**src/rtl/pulse_period_meter_pkg.sv**
```systemverilog
// Shared types and constants for the pulse period meter.
// PERIOD_W matches the tick generator's terminal-count width, so a measured
// period can be fed straight back to a tick generator.
package pulse_period_meter_pkg;

   localparam int PERIOD_W = 24;

   typedef enum logic [0:0] {
      IDLE    = 1'b0,
      MEASURE = 1'b1
   } meter_state_e;

endpackage

```
**src/rtl/pulse_period_meter_if.sv**
```systemverilog
// Result channel from the period meter to the MCU-interface logic.
//
// Handshake: the master presents period with period_valid high and holds
// both stable until a cycle in which period_ready is also high; that cycle
// is the transfer. period_ready may toggle freely and does not depend on
// period_valid.
interface pulse_period_meter_if #(
   parameter int W = pulse_period_meter_pkg::PERIOD_W
) ();

   logic [W-1:0] period;
   logic         period_valid;
   logic         period_ready;

   modport master (
      output period,
      output period_valid,
      input  period_ready
   );

   modport slave (
      input  period,
      input  period_valid,
      output period_ready
   );

endinterface

```
**src/rtl/pulse_period_meter_sync_rise_detect.sv**
```systemverilog
// Two-flop synchronizer plus delay flop for an asynchronous input, with a
// registered one-cycle rise pulse. Every edge takes the same path, so the
// spacing between rise pulses equals the spacing between input edges.
module pulse_period_meter_sync_rise_detect (
   input  logic clk,
   input  logic reset,
   input  logic async_in,
   output logic rise
);

   logic sync1_q, sync1_d;
   logic sync2_q, sync2_d;
   logic dly_q,   dly_d;
   logic rise_q,  rise_d;

   // Next values: shift the input along the chain, flag a 0->1 step.
   always_comb begin
      sync1_d = async_in;
      sync2_d = sync1_q;
      dly_d   = sync2_q;
      rise_d  = sync2_q & ~dly_q;
   end

   // Synchronizer, delay and rise flops.
   always_ff @(posedge clk) begin
      if (reset) begin
         sync1_q <= 1'b0;
         sync2_q <= 1'b0;
         dly_q   <= 1'b0;
         rise_q  <= 1'b0;
      end else begin
         sync1_q <= sync1_d;
         sync2_q <= sync2_d;
         dly_q   <= dly_d;
         rise_q  <= rise_d;
      end
   end

   assign rise = rise_q;

endmodule

```
**src/rtl/pulse_period_meter.sv**
```systemverilog
// Measures the spacing between rising edges of an asynchronous pulse line.
// An edge every P cycles reports P-1, the tick generator's terminal-count
// encoding. Results leave through a one-entry valid/ready register; a
// result that finds the register still full is dropped and flags overrun.
module pulse_period_meter
   import pulse_period_meter_pkg::*;
#(
   parameter int          W             = PERIOD_W,
   parameter int unsigned MIN_COUNT     = 0,
   parameter int unsigned TIMEOUT_COUNT = (2**W) - 1
) (
   input  logic                       clk,
   input  logic                       reset,
   input  logic                       enable,
   input  logic                       pulse_in,
   input  logic                       clear_overrun,
   output logic                       overrun,
   output logic                       timeout,
   output meter_state_e               dbg_state,
   pulse_period_meter_if.master       out_if
);

   localparam logic [W-1:0] MIN_V     = W'(MIN_COUNT);
   localparam logic [W-1:0] TIMEOUT_V = W'(TIMEOUT_COUNT);

   meter_state_e state_q, state_d;
   logic [W-1:0] cnt_q, cnt_d;
   logic [W-1:0] period_q, period_d;
   logic         valid_q, valid_d;
   logic         overrun_q, overrun_d;
   logic         timeout_q, timeout_d;

   logic         rise;
   logic         min_ok;
   logic         capture;
   logic [W-1:0] capture_val;

   pulse_period_meter_sync_rise_detect u_sync (
      .clk      (clk),
      .reset    (reset),
      .async_in (pulse_in),
      .rise     (rise)
   );

   // With no glitch threshold every edge is long enough; avoids a
   // constant unsigned comparison against zero.
   generate
      if (MIN_COUNT == 0) begin : g_no_min
         assign min_ok = 1'b1;
      end else begin : g_min
         assign min_ok = (cnt_q >= MIN_V);
      end
   endgenerate

   // FSM next state, counter and capture decision.
   always_comb begin
      state_d     = state_q;
      cnt_d       = cnt_q;
      timeout_d   = 1'b0;
      capture     = 1'b0;
      capture_val = cnt_q;
      if (!enable) begin
         state_d = IDLE;
         cnt_d   = '0;
      end else begin
         case (state_q)
            IDLE: begin
               cnt_d = '0;
               if (rise) begin
                  state_d = MEASURE;
               end
            end
            MEASURE: begin
               if (rise && min_ok) begin
                  // Edge wins over a timeout landing in the same cycle.
                  capture = 1'b1;
                  cnt_d   = '0;
               end else if (cnt_q == TIMEOUT_V) begin
                  timeout_d = 1'b1;
                  cnt_d     = '0;
                  state_d   = IDLE;
               end else begin
                  cnt_d = cnt_q + W'(1);
               end
            end
            default: begin
               state_d = IDLE;
               cnt_d   = '0;
            end
         endcase
      end
   end

   // Output register and sticky overrun; a set beats a same-cycle clear.
   always_comb begin
      period_d  = period_q;
      valid_d   = valid_q;
      overrun_d = overrun_q & ~clear_overrun;
      if (capture) begin
         if (!valid_q || out_if.period_ready) begin
            period_d = capture_val;
            valid_d  = 1'b1;
         end else begin
            overrun_d = 1'b1;
         end
      end else if (valid_q && out_if.period_ready) begin
         valid_d = 1'b0;
      end
   end

   // State, counter and output flops.
   always_ff @(posedge clk) begin
      if (reset) begin
         state_q   <= IDLE;
         cnt_q     <= '0;
         period_q  <= '0;
         valid_q   <= 1'b0;
         overrun_q <= 1'b0;
         timeout_q <= 1'b0;
      end else begin
         state_q   <= state_d;
         cnt_q     <= cnt_d;
         period_q  <= period_d;
         valid_q   <= valid_d;
         overrun_q <= overrun_d;
         timeout_q <= timeout_d;
      end
   end

   assign out_if.period       = period_q;
   assign out_if.period_valid = valid_q;
   assign overrun             = overrun_q;
   assign timeout             = timeout_q;
   assign dbg_state           = state_q;

endmodule

```
**src/flat_wrapper.sv**
```systemverilog
// flat-port wrapper written by rule: the top's interface ports become plain ports
module pulse_period_meter_flat import pulse_period_meter_pkg::*;
#(
   parameter int          W             = PERIOD_W,
   parameter int unsigned MIN_COUNT     = 0,
   parameter int unsigned TIMEOUT_COUNT = (2**W) - 1
)
  (clk, reset, enable, pulse_in, clear_overrun, overrun, timeout, dbg_state, out_if_period, out_if_period_valid, out_if_period_ready);
  pulse_period_meter_if #(.W(W)) out_if_i ();
  input  logic clk;
  input  logic reset;
  input  logic enable;
  input  logic pulse_in;
  input  logic clear_overrun;
  output logic overrun;
  output logic timeout;
  output meter_state_e dbg_state;
  output wire logic [$bits(out_if_i.period)-1:0] out_if_period;
  output wire logic [$bits(out_if_i.period_valid)-1:0] out_if_period_valid;
  input wire logic [$bits(out_if_i.period_ready)-1:0] out_if_period_ready;
  assign out_if_period = out_if_i.period;
  assign out_if_period_valid = out_if_i.period_valid;
  assign out_if_i.period_ready = out_if_period_ready;
  pulse_period_meter #(.W(W), .MIN_COUNT(MIN_COUNT), .TIMEOUT_COUNT(TIMEOUT_COUNT)) u_core (.clk(clk), .reset(reset), .enable(enable), .pulse_in(pulse_in), .clear_overrun(clear_overrun), .overrun(overrun), .timeout(timeout), .dbg_state(dbg_state), .out_if(out_if_i));
endmodule
```
**config.mk**
```make
export PLATFORM = ihp-sg13g2
export DESIGN_NAME = pulse_period_meter_flat
export DESIGN_NICKNAME = d
export VERILOG_FILES = /design/src/rtl/pulse_period_meter_pkg.sv /design/src/rtl/pulse_period_meter_if.sv /design/src/rtl/pulse_period_meter_sync_rise_detect.sv /design/src/rtl/pulse_period_meter.sv /design/src/flat_wrapper.sv
export SDC_FILE = /design/constraint.sdc
export NUM_CORES = 1
export LEC_CHECK = 0
export CAP_MARGIN = 5
export CORE_MARGIN = 22
export CORE_UTILIZATION = 40
export DETAILED_ROUTE_END_ITERATION = 12
export DONT_BUFFER_PORTS = 1
export GPL_TIMING_DRIVEN = 0
export SETUP_SLACK_MARGIN = 0.2
export SLEW_MARGIN = 0
export SYNTH_ARGS = -nofsm -noshare
export SYNTH_HDL_FRONTEND = slang
export SYNTH_HIERARCHICAL = 1
export SYNTH_SLANG_ARGS = --single-unit
```
**constraint.sdc**
```tcl
create_clock -name clk -period 3.5 [get_ports clk]
set_input_delay 0.175 -clock clk [delete_from_list [all_inputs] [get_ports clk]]
set_output_delay 0.175 -clock clk [all_outputs]
set_load 0.03 [all_outputs]
```
==> results by group, run 1 <==
Status
  – Outcome: completed

Global route
  – Largest net degree at the start of global routing: 9
  – Grt total ovfl: 0
  – Initial antenna violation count: 0
  – Number of global-route vias before repair: 1945
  – GR Util All Layers: 0.04793
  – First-pass GRT wire length: 12360 microns

Power
  – Clock share of power: 0.203
  – Power per cell area: 207.1 nW/um^2
  – P_sw: 141.7 uW
  – Comb power frac: 0.014
  – Pwr Total: 1.105 mW
  – Peak VDD IR: 1.144 mV
  – Sequential power share: 0.782
  – Leak pwr: 393.3 nW
  – Switching fraction of total power: 0.1283
  – Int Power: 962.4 uW

STA
  – Max-slew headroom: 0.8346
  – Slew @ Worst Pin: 414.7 ps
  – Final slew viol count: 0
  – Total negative slack: 0 ps
  – Final Skew: 6.530 ps
  – Peak Freq: 570.1 MHz
  – Final Cycle Share: 0.5011
  – Setup-failing EPs final: 0
  – Final Hold Fails: 0
  – Min Hold Slack: 69.47 ps
  – Crit path time final: 1754 ps
  – Max-fanout violation count: 0
  – Unrepaired setup endpoints after global routing: false

Placed design
  – Dpl hpwl: 5993 microns
  – Final GP Congestion: 0.5065
  – Port-buffer cells: 0

Layout
  – Layout area overhead: 13.51%
  – Fillers: 695
  – Layout cell share with drive strength beyond 1: 0.07670
  – Nets@finish: 347
  – # diodes: 0

Yosys
  – Post-synthesis sequential area ratio: 0.5838
  – Mapped Area: 4699 sq um
  – Most numerous cell in the Yosys netlist: dfrbpq_1
  – Synth Area per Inst: 17.87 sq um
  – Yosys top cell by area: dfrbpq_1
  – Yosys Warn Count: 5
  – Number of synthesized register bits: 56
  – Netlist cell types: 30
  – Synth top cells by count: dfrbpq_1 (56), nand2_1 (53), a21oi_1 (28)
  – Synth area leaders: dfrbpq_1 (58%), nand2_1 (8.2%), a21oi_1 (5.4%)
  – Main flop type after synthesis: dfrbpq_1
  – Synth top area share: 0.5838
  – Syn Inst Count: 263

Floorplanning
  – Initial Util: 0.4111
  – Ports: 34
  – # rows: 28
  – TAP cells: 0
  – Die Span Y: 152.4 microns
  – Die area: 23220 sq um
  – Die X: 152.4 microns
  – Core Area: 11430 sq um

Worst hold path
  – Worst hold path type: in2reg
  – Hold-critical path depth: 2
  – Hold_sp: enable
  – Hold Crit Endpoint: u_core/dbg_state

CTS
  – Post-CTS sizing: 0
  – CTS max path bufs: 2
  – H-Tree Depth: 3
  – Root Buffer: buf_4
  – CTS tree: built
  – Clock Latency Late Sink: 240 ps
  – CTS clock-pin slew for the worst setup and hold paths: 50 ps
  – TritonCTS Buffers: 9
  – Clock Sinks: 56

Detailed routing
  – DR vias/cell: 5.563
  – First drt pass iteration count: 4
  – First-iteration detailed-routing DRC count: 134
  – Drt drc: 0
  – DRT Wirelength: 7794 microns
  – Post-DRT Antenna Nets: 0
  – Via count: 1886
  – DR WL/cell: 22.99 microns

Critical path
  – Reg2reg start: u_core/capture_val[0]
  – Req. time, crit path: 3620 ps
  – Crit path kind: reg2reg
  – Startpoint types: flip-flop
  – CP max FO: 8
  – Critical path endpoint category: flip-flop
  – R2R Setup Slk: 1750 ps
  – R2R depth: 6
  – R2R Path End: u_core/capture_val[11]
  – Worst Path Arrival: 1870 ps

Run
  – Max-Cap Viols: 0
power groups by stage:
stage | combinational (mW) | sequential (mW) | clock, mW
2_1_floorplan | 0.0107 | 0.877 | 0
3_3_place_gp | 0.0124 | 0.877 | 0
3_5_place_dp | 0.0134 | 0.877 | 0
4_1_cts | 0.0144 | 0.863 | 0.237
5_1_grt | 0.0182 | 0.862 | 0.256
6_report | 0.0158 | 0.864 | 0.225
stage by stage:
stage,worst slack (ps),util,instances,area (sq um)
after global placement,2029,0.4454,317,5091
after global routing,1576,0.4667,339,5334
after CTS,1742,0.4652,338,5318
after detailed placement,1758,0.4524,328,5171
after floorplan,2326,-,317,5091
final,1746,0.4667,339,5334
repair_timing:
item	4_1_cts	5_1_grt
hold buffers	1	1
hold endpoints to repair	3	1
setup buffers	0	0
how the worst max path moves through the flow:
stage | depth (start not counted) | endpoint | from | slack [ps]
finish | 6 | u_core/capture_val[11] | u_core/capture_val[0] | 1750
detailed placement | 6 | u_core/capture_val[13] | u_core/capture_val[0] | 1760
CTS | 6 | u_core/capture_val[13] | u_core/capture_val[0] | 1740
floorplan | 5 | u_core/capture_val[10] | u_core/capture_val[12] | 2330
global route | 6 | u_core/capture_val[12] | u_core/capture_val[0] | 1580
global placement | 5 | u_core/capture_val[10] | u_core/capture_val[0] | 2030
cell type report:
type	count	area, sq um	share of cell area
Buffer	11	96.16	0.01803
Clock buffer	9	130.6	0.02449
Sequential cell	56	2743	0.5143
Tie cell	56	406.4	0.07619
Timing Repair Buffer	13	112.5	0.02109
Inverter	4	21.77	0.004082
Multi-Input combinational cell	190	1823	0.3418
cells by family after synthesis:
logic type / synth area share
muxes: 0.01931
DFF: 0.5838
xor gates and xnor gates: 0.04324
other: 0.003089
buffers and inverters: 0.02510
and+or+nand+nor: 0.2579
AOI/OAI and AO/OA: 0.06757
routing by layer:
layer / track usage / vias up / wire [microns]
Metal2: 0.1186 / 819 / 3988
Metal5: 0 / - / 19
Metal3: 0.07785 / 37 / 3533
Metal1: - / 1028 / -
Metal4: 0 / 2 / 252
worst max-delay path: stages (launching register included):
cell and delay (ps):
dfrbpq_1 270, nand4_1 310, or3_1 230, o21ai_1 350, buf_8 180, buf_1 220
nor2_2 70
placed cells by master (no fill, tap or decap), drive strengths merged, types with 3 or more instances in the layout:
master  count
a21oi      28
and2        7
and4        3
buf        31
dfrbpq     56
inv         4
mux2        5
nand2      53
nand2b      5
nand3      10
nand4       8
nor2       26
nor2b       6
nor3        6
nor4        4
o21ai       7
tiehi      56
xnor2      12
(Power assumes the default switching activity.)
==> inputs of run 2 (changes only) <==
Clock period 3.5 ns to 1.6 ns, I/O delays scaled along.
==> run 2 against run 1 <==
Against the previous run: flip-flop and latch count is the same; largest cell class unchanged; critical endpoint unchanged; worst setup slack lost 1400 ps; hold slack lost 55 ps; final cell count grew 2.4%; clock skew is essentially flat; non-clock buffer count grew 8.
==> results by group, run 2 (synthesis results as in run 1) <==
Status
  – Outcome: completed (unchanged)

Critical path
  – Max incr delay on CP: 250 ps (was 350 ps)
  – Critical path endpoint category: flip-flop (unchanged)
  – R2R Setup Slk: 300 ps (was 1750 ps)
  – R2R depth: 6 (unchanged)
  – Delay-heaviest family, CP: simple AND/OR/NAND/NOR gates (unchanged)
  – Cell Chain, Critical Path: and3_2, nand4_1, o21ai_1, buf_8, buf_2, nor2_2 (was nand4_1, or3_1, o21ai_1, buf_8, buf_1, nor2_2)
  – Bufs and invs on worst path: 2 (unchanged)
  – Crit path kind: reg2reg (unchanged)
  – Reg2reg start: u_core/capture_val[8] (was u_core/capture_val[0])
  – Slowest cell on crit path: dfrbpq_1 (was o21ai_1)
  – CP Capture Point: u_core/capture_val[11] (unchanged)
  – R2R Path End: u_core/capture_val[11] (unchanged)
  – CP max FO: 8 (unchanged)
  – Levels on crit path: 6 (unchanged)
  – Critical path origin: u_core/capture_val[8] (was u_core/capture_val[0])
  – Startpoint types: flip-flop (unchanged)
  – Worst Path Arrival: 1430 ps (was 1870 ps)
  – Req. time, crit path: 1730 ps (was 3620 ps)

Detailed routing
  – Via count: 1953 (was 1886)
  – First drt pass iteration count: 4 (unchanged)
  – Top Layer Used: Metal4 (was Metal5)
  – DR vias/cell: 5.628 (was 5.563)
  – DR WL/cell: 23.28 microns (was 22.99 microns)
  – Metal2 WL: 4185 microns (was 3988 microns)
  – Post-DRT Antenna Nets: 0 (unchanged)
  – First-iteration detailed-routing DRC count: 132 (was 134)
  – DR WL Metal3: 3695 microns (was 3533 microns)
  – DRT Wirelength: 8079 microns (was 7794 microns)
  – Drt drc: 0 (unchanged)
  – Metal4 wire length: 198 microns (was 252 microns)

Layout
  – # diodes: 0 (unchanged)
  – Register Area: 2749 sq um (was 2743 sq um)
  – Most common cell after layout, fill and taps aside: tiehi
  – Nets@finish: 355 (was 347)
  – Layout area overhead: 16.18% (was 13.51%)
  – Core Util, Final: 0.4776 (was 0.4667)
  – Final Cell Area: 5460 sq um (was 5334 sq um)
  – Fillers: 687 (was 695)
  – Layout cell share with drive strength beyond 1: 0.1095 (was 0.07670)
  – Multi-input logic area: 1865 sq um (was 1823 sq um)
  – Commonest cells after routing, fill and taps aside: tiehi (56), dfrbpq_1 (53), nand2_1 (52) (was dfrbpq_1 (56), tiehi (56), nand2_1 (53))

Placed design
  – Final GP Congestion: 0.5065 (unchanged)
  – Placed Area: 5171 sq um (unchanged)
  – Port-buffer cells: 0 (unchanged)
  – Dpl hpwl: 5993 microns (unchanged)

STA
  – Final Cycle Share: 0.8144 (was 0.5011)
  – Unrepaired setup endpoints after global routing: false (unchanged)
  – Max-slew headroom: 0.9180 (was 0.8346)
  – Slew @ Worst Pin: 205.6 ps (was 414.7 ps)
  – Setup-failing EPs final: 0 (unchanged)
  – Final Hold Fails: 0 (unchanged)
  – Peak Freq: 767.4 MHz (was 570.1 MHz)
  – Final Skew: 6.126 ps (was 6.530 ps)
  – Crit path time final: 1303 ps (was 1754 ps)
  – Final slew viol count: 0 (unchanged)
  – Total negative slack: 0 ps (unchanged)
  – Max-fanout violation count: 0 (unchanged)

CTS
  – CTS clock-pin slew for the worst setup and hold paths: 50 ps (about the same)
  – Clock Latency Late Sink: 240 ps (about the same)
  – Root Buffer: buf_4 (unchanged)
  – Clock Sinks: 56 (unchanged)
  – TritonCTS Buffers: 9 (unchanged)
  – CTS max path bufs: 2 (unchanged)
  – CTS tree: built (unchanged)
  – H-Tree Depth: 3 (unchanged)

Worst hold path
  – Worst hold path type: in2reg (unchanged)

Power
  – Peak VDD IR: 3.784 mV (was 1.144 mV)
  – Leak pwr: 387.5 nW (was 393.3 nW)
  – Power per cell area: 443.8 nW/um^2 (was 207.1 nW/um^2)

Global route
  – Initial antenna violation count: 0 (unchanged)
  – Number of global-route vias before repair: 1979 (was 1945)
  – GR Util All Layers: 0.04865 (was 0.04793)
  – Grt total ovfl: 0 (unchanged)
  – Largest net degree at the start of global routing: 9 (unchanged)
  – First-pass GRT wire length: 12540 microns (was 12360 microns)

Floorplanning
  – Die area: 23220 sq um (unchanged)
  – TAP cells: 0 (unchanged)
  – Die Span Y: 152.4 microns (unchanged)
  – Core Area: 11430 sq um (unchanged)
  – # rows: 28 (unchanged)
  – Ports: 34 (unchanged)
  – Initial Util: 0.4111 (unchanged)
  – Die X: 152.4 microns (unchanged)

Run
  – Max-Cap Viols: 0 (unchanged)
run 2: changes by cell type in the layout (fill, tap and decap cells not counted), moves of 2 or more:
cell,previous run,this run
buf_2,0,2
dfrbpq_2,0,3
buf_1,21,25
nor4_2,0,2
dfrbpq_1,56,53
nor4_1,4,2
run 2: report_power, final:
group / total, mW / switching, mW / internal [mW]
combinational: 0.0363 / 0.0260 / 0.0103
clock: 0.496 / 0.289 / 0.208
sequential: 1.89 / 0.00134 / 1.89
run 2: layout make-up:
cell class                      count  area share
Inverter                            4    0.003988
Tie cell                           56     0.07444
Clock buffer                        9     0.02393
Timing Repair Buffer               21     0.03490
Buffer                             11     0.01761
Multi-Input combinational cell    190      0.3416
Sequential cell                    56      0.5035
run 2: through the flow:
stage / setup slack (ps) / cells / hold slack [ps] / power [mW]
2_1_floorplan: 425.8 / 317 / 132.8 / 1.941
3_3_place_gp: 128.8 / 317 / 135.9 / 1.945
3_5_place_dp: -141.6 / 328 / 138.9 / 1.947
4_1_cts: 203.2 / 346 / 9.983 / 2.442
5_1_grt: 203.3 / 347 / 7.250 / 2.490
6_report: 297.0 / 347 / 14.87 / 2.423
run 2: how the worst min path moves through the flow:
stage          start                  endpoint  slack (ps)  depth (start not counted)
3_3_place_gp   reset     u_core/u_sync/sync1_q         140                          1
3_5_place_dp   reset     u_core/u_sync/sync1_q         140                          1
5_1_grt        reset  u_core/out_if.period[17]           7                          2
4_1_cts        reset  u_core/out_if.period[17]          10                          2
2_1_floorplan  reset       u_core/u_sync/dly_d         130                          1
6_report       reset  u_core/out_if.period[17]          10                          2
run 2: per-layer routing:
metal	track usage	vias to the layer above
Metal5	0	-
Metal4	0	0
Metal2	0.1212	876
Metal1	-	1045
Metal3	0.07845	32
run 2: repair_timing:
item / 4_1_cts / 5_1_grt
hold buffers: 3 / 0
endpoints found under the setup margin: 29 / 18
setup buffers: 6 / 1
resized for setup: 2 / 9
endpoints found under the hold margin: 5 / 0
pin swaps: 5 / 3
==> inputs of run 3 (changes only) <==
Settings changed: ABC_AREA set to 1.
Clock period 1.6 ns to 1.3 ns, I/O delays scaled along.
==> run 3 against run 2 <==
Against the previous run: the flow now finishes with violations (setup timing); via count increased by 9.4%; register-to-register slack got worse by 1000 ps; clock skew increased by 1.0 ps; die area decreased by 2.3%; sequential share of layout area decreased by 5.5 points; largest power group unchanged; synthesized cell count decreased by 0.76%; clock-buffer cell count increased by 7; combinational power increased by 70%; non-clock buffer count increased by 64; global-route usage increased by 0.60 points; core utilization increased by 6.7 points; power increased by 28%; critical endpoint is now u_core/capture_val[2].
==> results by group, run 3 <==
Yosys
  – Synth top area share: 0.6029 (was 0.5838)
  – Synth top cells by count: dfrbpq_1 (56), inv_1 (48), a21oi_1 (29) (was dfrbpq_1 (56), nand2_1 (53), a21oi_1 (28))
  – Synth area leaders: dfrbpq_1 (60%), a21oi_1 (5.8%), inv_1 (5.7%) (was dfrbpq_1 (58%), nand2_1 (8.2%), a21oi_1 (5.4%))
  – Syn Inst Count: 261 (was 263)
  – Simple-gate area share of the yosys netlist: 0.1583 (was 0.2579)
  – Compound-Gate Fraction of Synth Area: 0.1080 (was 0.06757)
  – Post-synthesis sequential area ratio: 0.6029 (was 0.5838)
  – Netlist cell types: 23 (was 30)
  – Mapped Area: 4551 sq um (was 4699 sq um)
  – Main flop type after synthesis: dfrbpq_1 (unchanged)
  – Xor/xnor share of the synthesized area: 0.04466 (was 0.04324)
  – Number of synthesized register bits: 56 (unchanged)
  – Yosys top cell by area: dfrbpq_1 (unchanged)
  – Yosys Warn Count: 5 (unchanged)
  – Largest family of logic cells by synthesized area: simple AND/OR/NAND/NOR gates (unchanged)
  – Mux share of post-synthesis cell area: 0 (was 0.01931)
  – Synth Area per Inst: 17.43 sq um (was 17.87 sq um)
  – Most numerous cell in the Yosys netlist: dfrbpq_1 (unchanged)

Global route
  – Grt total ovfl: 0 (unchanged)
  – Largest net degree at the start of global routing: 9 (unchanged)
  – Metal3 usage: 0.07538 (was 0.07845)
  – GR Util All Layers: 0.05469 (was 0.04865)
  – Metal2 usage: 0.1523 (was 0.1212)
  – First-pass GRT wire length: 13290 microns (was 12540 microns)
  – Number of global-route vias before repair: 2044 (was 1979)
  – Initial antenna violation count: 0 (unchanged)
  – GR peak layer: Metal2 (unchanged)
  – Metal4 Track Usage GR: 0.001047 (was 0)

STA
  – Crit path time final: 2051 ps (was 1303 ps)
  – Setup-failing EPs final: 26 (was 0)
  – Final Cycle Share: 1.578 (was 0.8144)
  – Fin worst setup slack: -751.3 ps (was 297.0 ps)
  – Max-slew headroom: 0.9208 (was 0.9180)
  – Final Skew: 7.147 ps (was 6.126 ps)
  – Final slew viol count: 0 (unchanged)
  – Final Hold Fails: 0 (unchanged)
  – Slew @ Worst Pin: 198.6 ps (was 205.6 ps)
  – Min Hold Slack: 32.95 ps (was 14.87 ps)
  – Unrepaired setup endpoints after global routing: true (was false)
  – Peak Freq: 487.5 MHz (was 767.4 MHz)
  – Max-fanout violation count: 0 (unchanged)

Detailed routing
  – First drt pass iteration count: 4 (unchanged)
  – Drt drc: 0 (unchanged)
  – DR vias/cell: 5.112 (was 5.628)
  – Via count: 2137 (was 1953)
  – DRT Wirelength: 8922 microns (was 8079 microns)
  – First-iteration detailed-routing DRC count: 135 (was 132)
  – DR WL/cell: 21.34 microns (was 23.28 microns)
  – Post-DRT Antenna Nets: 0 (unchanged)

Layout
  – # diodes: 0 (unchanged)
  – Layout area overhead: 34.93% (was 16.18%)
  – Nets@finish: 419 (was 355)
  – Final Cell Area: 6140 sq um (was 5460 sq um)
  – Core Util, Final: 0.5444 (was 0.4776)
  – Most common cell after layout, fill and taps aside: buf_1 (was tiehi)
  – Fillers: 625 (was 687)
  – Commonest cells after routing, fill and taps aside: buf_1 (61), tiehi (56), dfrbpq_1 (50) (was tiehi (56), dfrbpq_1 (53), nand2_1 (52))
  – Layout cell share with drive strength beyond 1: 0.2344 (was 0.1095)

Critical path
  – Delay-heaviest family, CP: buffers and inverters (was simple AND/OR/NAND/NOR gates)
  – Critical path endpoint category: flip-flop (unchanged)
  – CP max FO: 2 (was 8)
  – Startpoint types: flip-flop (unchanged)
  – Max incr delay on CP: 200 ps (was 250 ps)
  – Slowest cell on crit path: dfrbpq_2 (was dfrbpq_1)
  – Bufs and invs on worst path: 22 (was 2)
  – R2R Setup Slk: -750 ps (was 300 ps)
  – Crit path kind: reg2reg (unchanged)
  – R2R Path End: u_core/capture_val[2] (was u_core/capture_val[11])
  – Worst Path Arrival: 2180 ps (was 1430 ps)
  – CP dominant cell by count: buf_1
  – Reg2reg start: u_core/capture_val[1] (was u_core/capture_val[8])
  – Req. time, crit path: 1420 ps (was 1730 ps)
  – R2R depth: 26 (was 6)

Floorplanning
  – Initial Util: 0.4035 (was 0.4111)
  – Core Area: 11280 sq um (was 11430 sq um)
  – Die area: 22700 sq um (was 23220 sq um)
  – Die Span Y: 150.7 microns (was 152.4 microns)
  – # rows: 28 (unchanged)
  – Ports: 34 (unchanged)
  – Die X: 150.7 microns (was 152.4 microns)
  – TAP cells: 0 (unchanged)

Status
  – Outcome: complete, but fails checks (was completed)
  – Failing checks: setup timing

Worst hold path
  – Worst hold path type: in2reg (unchanged)
  – Hold_sp: enable (was reset)
  – Hold-critical path depth: 4 (was 2)
  – Hold Crit Endpoint: u_core/dbg_state (was u_core/out_if.period[17])

Placed design
  – Setup WS pre-CTS: -991.5 ps (was -141.6 ps)
  – Final GP Congestion: 0.4857 (was 0.5065)
  – Dpl hpwl: 5428 microns (was 5993 microns)
  – Placed Area: 5011 sq um (was 5171 sq um)
  – Port-buffer cells: 0 (unchanged)

CTS
  – CTS clock-pin slew for the worst setup and hold paths: 60 ps (was 50 ps)
  – Clock Sinks: 56 (unchanged)
  – Clock Latency Late Sink: 240 ps (about the same)
  – CTS max path bufs: 2 (unchanged)
  – Root Buffer: buf_4 (unchanged)
  – TritonCTS Buffers: 9 (unchanged)
  – CTS tree: built (unchanged)
  – H-Tree Depth: 3 (unchanged)

Power
  – Leak pwr: 351.2 nW (was 387.5 nW)
  – Power per cell area: 503.4 nW/um^2 (was 443.8 nW/um^2)
  – Peak VDD IR: 5.617 mV (was 3.784 mV)

Run
  – Max-Cap Viols: 0 (unchanged)
-- run 3: cell count changes in the layout (fill, tap and decap cells not counted), moves of 6 or more --
cell,previous run,this run
nor2_2,11,22
nand4_1,8,1
a21oi_1,28,22
buf_2,2,26
and2_1,7,0
a21oi_2,0,7
buf_1,25,61
inv_1,4,46
nand2_1,52,17
nor2_1,15,5
buf_8,1,7
o21ai_1,7,24
-- run 3: layout make-up --
type / instances / area (sq um) / area share
Buffer: 9 / 134.3 / 0.02187
Inverter: 50 / 286.7 / 0.04669
Timing Repair Buffer: 87 / 890.9 / 0.1451
Tie cell: 56 / 406.4 / 0.06619
Sequential cell: 56 / 2754 / 0.4486
Clock buffer: 16 / 181.4 / 0.02955
Multi-Input combinational cell: 144 / 1486 / 0.2420
-- run 3: cell families after synthesis --
| group | after synthesis |
|---|---|
| and+or+nand+nor | 76 |
| xor gates and xnor gates | 14 |
| other | 2 |
| buffers and inverters | 59 |
| AOI/OAI and AO/OA | 54 |
| DFF | 56 |
-- run 3: report_power, final --
part           internal, mW  switching (mW)
clock                 0.316           0.386
combinational        0.0189          0.0427
sequential             2.32         0.00271
-- run 3: through the flow --
stage	total power [mW]	setup TNS [ps]	std cells
2_1_floorplan	2.397	-10200	315
3_3_place_gp	2.404	-18120	315
3_5_place_dp	2.406	-23190	324
4_1_cts	3.104	-12450	412
5_1_grt	3.182	-17240	418
6_report	3.091	-13510	418
-- run 3: timing repair --
| item | 4_1_cts | 5_1_grt |
|---|---|---|
| hold buffers | 5 | 0 |
| pin swaps | 13 | 10 |
| cloned | 0 | 0 |
| hold endpoints to repair | 8 | 0 |
| setup buffers | 67 | 6 |
| gates resized for setup | 36 | 35 |
| endpoints found under the setup margin | 49 | 43 |
-- run 3: tightest hold or removal path: cells and delay by family --
| kind | cells | cell delay (ps) |
|---|---|---|
| buffers and inverters | 1 | 40 |
| and+or+nand+nor | 3 | 140 |
-- run 3: worst max-delay path by stage --
| stage | startpoint | to | slack [ps] | depth (start not counted) |
|---|---|---|---|---|
| 6_report | u_core/capture_val[1] | u_core/capture_val[2] | -750 | 26 |
| 5_1_grt | u_core/capture_val[1] | u_core/capture_val[2] | -870 | 26 |
| 4_1_cts | u_core/capture_val[1] | u_core/capture_val[17] | -500 | 14 |
| 3_5_place_dp | u_core/capture_val[0] | u_core/capture_val[17] | -990 | 13 |
| 3_3_place_gp | u_core/capture_val[0] | u_core/capture_val[9] | -740 | 12 |
| 2_1_floorplan | u_core/capture_val[0] | u_core/capture_val[7] | -430 | 12 |
-- run 3: routing by layer --
layer,vias up,wire (microns)
Metal5,-,10
Metal4,4,455
Metal3,81,3315
Metal2,932,5141
Metal1,1120,-
